[config.mk]
export PLATFORM = ihp-sg13g2
export DESIGN_NAME = reg_file_wb_sink
export DESIGN_NICKNAME = d
export VERILOG_FILES = /design/src/rtl/reg_file_wb_sink.sv
export SDC_FILE = /design/constraint.sdc
export NUM_CORES = 2
export LEC_CHECK = 0
export ABC_CLOCK_PERIOD_IN_PS = 17200
export BUFFER_PORTS_ARGS = -buffer_cell sg13g2_buf_4
export CAP_MARGIN = 40
export CORE_ASPECT_RATIO = 1.25
export CORE_MARGIN = 20
export CORE_UTILIZATION = 29
export CTS_CLUSTER_DIAMETER = 60
export DETAILED_ROUTE_END_ITERATION = 6
export GPL_TIMING_DRIVEN = 0
export PLACE_DENSITY_LB_ADDON = 0.2
export SYNTH_ARGS = -nofsm -noshare
export SYNTH_HDL_FRONTEND = slang
export SYNTH_SLANG_ARGS = --single-unit
[constraint.sdc]
create_clock -name i_clk -period 17.2 [get_ports i_clk]
set_input_delay 1.72 -clock i_clk [delete_from_list [all_inputs] [get_ports i_clk]]
set_output_delay 1.72 -clock i_clk [all_outputs]
set_load 0.02 [all_outputs]
[src/rtl/reg_file_wb_sink.sv]
// Architectural register file fed by the write-back stage.
// Two combinational decode read ports with optional write-through bypass,
// one committed-only debug read port, and a running count of committed writes.
// Register 0 is hardwired to zero.
module reg_file_wb_sink #(
  parameter int DATA_WIDTH = 32,
  parameter int ADDR_WIDTH = 5,
  parameter int BYPASS_EN  = 1
) (
  input  logic                  i_clk,
  input  logic                  i_rst,
  input  logic                  i_RegWriteW,
  input  logic [ADDR_WIDTH-1:0] i_WriteRegW,
  input  logic [DATA_WIDTH-1:0] i_ResultW,
  input  logic [ADDR_WIDTH-1:0] i_A1,
  input  logic [ADDR_WIDTH-1:0] i_A2,
  input  logic [ADDR_WIDTH-1:0] i_DbgA,
  output logic [DATA_WIDTH-1:0] o_RD1,
  output logic [DATA_WIDTH-1:0] o_RD2,
  output logic [DATA_WIDTH-1:0] o_DbgRD,
  output logic [15:0]           o_WriteCount
);

  localparam int NREGS = 2 ** ADDR_WIDTH;

  logic [DATA_WIDTH-1:0] regs [NREGS];
  logic [15:0]           wcount;
  logic                  wr_en;

  // A write only counts when enabled and not aimed at $zero. The enable is
  // evaluated first so an unknown index with the enable low resolves to 0.
  assign wr_en = i_RegWriteW && (i_WriteRegW != '0);

  // Read-port selection: $zero first, then a same-cycle write-back hit
  // (when bypass is built in), otherwise the committed contents.
  function automatic logic [DATA_WIDTH-1:0] rd_sel(
    input logic [ADDR_WIDTH-1:0] addr,
    input logic [DATA_WIDTH-1:0] stored,
    input logic                  we,
    input logic [ADDR_WIDTH-1:0] waddr,
    input logic [DATA_WIDTH-1:0] wdata
  );
    logic [DATA_WIDTH-1:0] r;
    r = stored;
    if (addr == '0) begin
      r = '0;
    end else if ((BYPASS_EN != 0) && (we == 1'b1)) begin
      if (waddr == addr) begin
        r = wdata;
      end
    end
    return r;
  endfunction

  // Commit write-back results and count them; reset clears everything.
  always_ff @(posedge i_clk or posedge i_rst) begin
    if (i_rst) begin
      regs   <= '{default: '0};
      wcount <= '0;
    end else if (wr_en) begin
      regs[i_WriteRegW] <= i_ResultW;
      wcount            <= wcount + 16'd1;
    end
  end

  // Decode read ports (bypassed) and debug port (committed contents only).
  always_comb begin
    o_RD1   = rd_sel(i_A1, regs[i_A1], i_RegWriteW, i_WriteRegW, i_ResultW);
    o_RD2   = rd_sel(i_A2, regs[i_A2], i_RegWriteW, i_WriteRegW, i_ResultW);
    o_DbgRD = (i_DbgA == '0) ? '0 : regs[i_DbgA];
  end

  assign o_WriteCount = wcount;

endmodule

==> metrics.txt <==
status=complete, but fails checks; failing checks=max-fanout violations; max_cap viols=0; worst reg2reg startpoint=o_WriteCount[2]; Via Count=54942; post_cts resized=0; Lkg Pwr=17920 nW; Tot GR Track Use=15.73%; worst setup path startpoint=i_A2[0]; CP endpoint kind=output pin; Final Cycle Share=43.64%; layout cell share with drive strength beyond 1=15.92%; Synth cell types=40; RePlAce Congestion=0.5915; Crit Path Class=input pin to output pin; Fillers=24903; final WL=581800 um; design area=0.1378 sq mm; first-pass GRT wire length=710100 um; setup tns final=0 ps; Synth top area share=41.69%; count of final max-slew check failures=0; Buffers & Inverters on Critical Path=10; worst-path cell chain=buf_8 -> buf_16 -> buf_1 -> buf_8 -> buf_1 -> buf_8 -> buf_1 -> buf_4 -> buf_1 -> nand2_1 -> nand3_1 -> nand4_1 -> o21ai_1 -> buf_4; First-pass DRT Iterations=5; Worst slew margin=66.36%; Placed Cells=5506; reg2reg setup slack=16000 ps; most frequent cells in the layout=mux2_1 (1227), dfrbpq_1 (1008), buf_1 (807); startpoint types=input pin; R2R Path End=o_WriteCount[13]; worst hold path class=flop to flop; TritonCTS clock tree=built; initial antenna violation count=20; root buf cell=buf_16; leading cell type in the layout, fill and taps excluded=mux2_1; Clock Skew=5.997 ps; worst ir drop on vdd=1329 uV; initial drt markers=7925; Placed Area=0.1259 sq mm; die area=0.4615 sq mm; sequential share of the synthesized area=41.69%; Hold Path End=o_WriteCount[15]; Cell Rows=188; synth top area cells=dfrbpq_1 (42%), mux4_1 (22%), mux2_1 (19%), buf_8 (4.8%), buf_4 (1.5%); hpwl dp=484500 um; H-tree depth=5; core box area=0.4059 sq mm; wire per inst=99.50 um; CP max-delay cell=o21ai_1; CTS Hold Bufs=0; CTS Sinks=1008; Synth Flop Type=dfrbpq_1; Critical Path RT=15480 ps; Fin. Hold Viols=0; Nets=5782; Max FO, Critical Path=8; cts bufs inserted=215; Residual DRC=0; clock transition at the registers of the reported paths=20 ps; number of global-route vias before repair=50327; n_taps=0; total I/O pin count=167; Die Height=754.5 um; die width=611.6 um; Synth Instances=4697; port bufs=114; crit-path max cell delay=600 ps; Top delay family on crit path=buffers and inverters; Post-CTS Setup Bufs=0; CP arrival=5790 ps; WHS Path Cells=1; max frequency=0.1332 GHz; clock latency on the worst-skew pair=460 ps; largest net degree at the start of global routing=17; Final setup viols=0; most frequent CP cell=buf_1; Layout area overhead=16.34%; fin crit period=7507 ps; Hold Crit Start=o_WriteCount[15]; RSZ-0062 raised after global routing=false; Initial Util=29.18%; Routed Antenna Nets=0; Synth area leader=dfrbpq_1; Post-Synthesis Net Count=4752; Worst-Margin Slew=843.5 ps; Synth Area per Inst=25.22 sq um; routed vias/inst=9.397; max-fanout violation count=3; Finished Layout Cells=5847; #FFs+latches synth=1008; gr ovfl total=0; Cell Pwr Density=64.29 mW/mm^2; YS warnings=1; Max Root-Sink Buffers=4; synthesized cell area=0.1184 sq mm; worst r2r path cells=7
stage by stage:
stage / power (mW) / worst slack (ps) / hold slack (ps) / utilization, %
finish: 8.858 / 9693 / 279.6 / 33.95
global route: 8.980 / 9467 / 303.8 / 33.94
floorplan: 5.052 / 6809 / 316.3 / -
global placement: 5.769 / 1107 / 274.6 / 29.59
detailed placement: 5.696 / 9589 / 278.5 / 31.01
CTS: 8.749 / 9578 / 286.1 / 33.92
worst register-to-register path, delay by kind of cell, from the launching register on:
family,cells,stage delay (ps)
buffers and inverters,2,170
flip-flops,1,200
AND/OR/NAND/NOR,4,600
XOR/XNOR,1,120
cells by family (layout without fill, tap and decap cells):
logic type	after synthesis	in the layout	synth area share, %
XOR/XNOR	26	26	0.3186
multiplexers	1913	1913	40.86
other	0	5	0
AND/OR/NAND/NOR	791	791	5.898
flip-flops	1008	1008	41.69
buffers and inverters	645	1790	8.318
AO/OA/AOI/OAI	314	314	2.912
cells in the mapped netlist, types with 29 or more instances:
master and count:
nor2b_1 39, nand4_1 45, buf_8 240, buf_1 156
buf_2 83, mux4_1 686, a221oi_1 92, nand2_1 181
nor4_1 29, nor2_1 142, nand2b_1 80, or2_1 33
nor3_1 100, buf_4 123, a22oi_1 45, mux2_1 1227
a21oi_1 31, inv_1 32, dfrbpq_1 1008, o21ai_1 141
nand3_1 77
report_power, final:
part,total (mW),switching [mW],internal [mW]
clock network,3.12,0.977,2.13
registers,4.11,0.337,3.77
logic,1.63,0.820,0.806
total,8.86,2.13,6.71
how the worst max path moves through the flow:
stage | end | slack (ps) | depth (start not counted)
3_5_place_dp | o_RD2[16] | 9590 | 15
6_report | o_RD2[9] | 9690 | 14
4_1_cts | o_RD2[16] | 9580 | 15
5_1_grt | o_RD2[16] | 9470 | 15
2_1_floorplan | o_WriteCount[0] | 6810 | 1
3_3_place_gp | o_WriteCount[9] | 1110 | 2
sequential cells by signal, indices dropped and copies added, names as in the netlist:
name	flops
regs	992
o_WriteCount	16
final cells by class:
type | count | area, sq um | share of cell area (%)
multi-input combinational | 3044 | 59210 | 42.97
sequential | 1008 | 49380 | 35.84
clock buffer | 265 | 11370 | 8.249
buffer | 609 | 9649 | 7.002
timing repair buffer | 813 | 7512 | 5.451
clock inverter | 67 | 442.7 | 0.3213
inverter | 36 | 205.0 | 0.1488
antenna | 5 | 27.22 | 0.01975
layer usage:
layer | up-vias | routed length [um] | global-route usage, %
Metal1 | 21857 | - | -
Metal3 | 4637 | 254400 | 25.06
Metal4 | 391 | 78720 | 4.875
Metal5 | - | 10920 | 0.8195
Metal2 | 28057 | 237800 | 33.18
No activity file was read; power rests on OpenSTA's default activity.
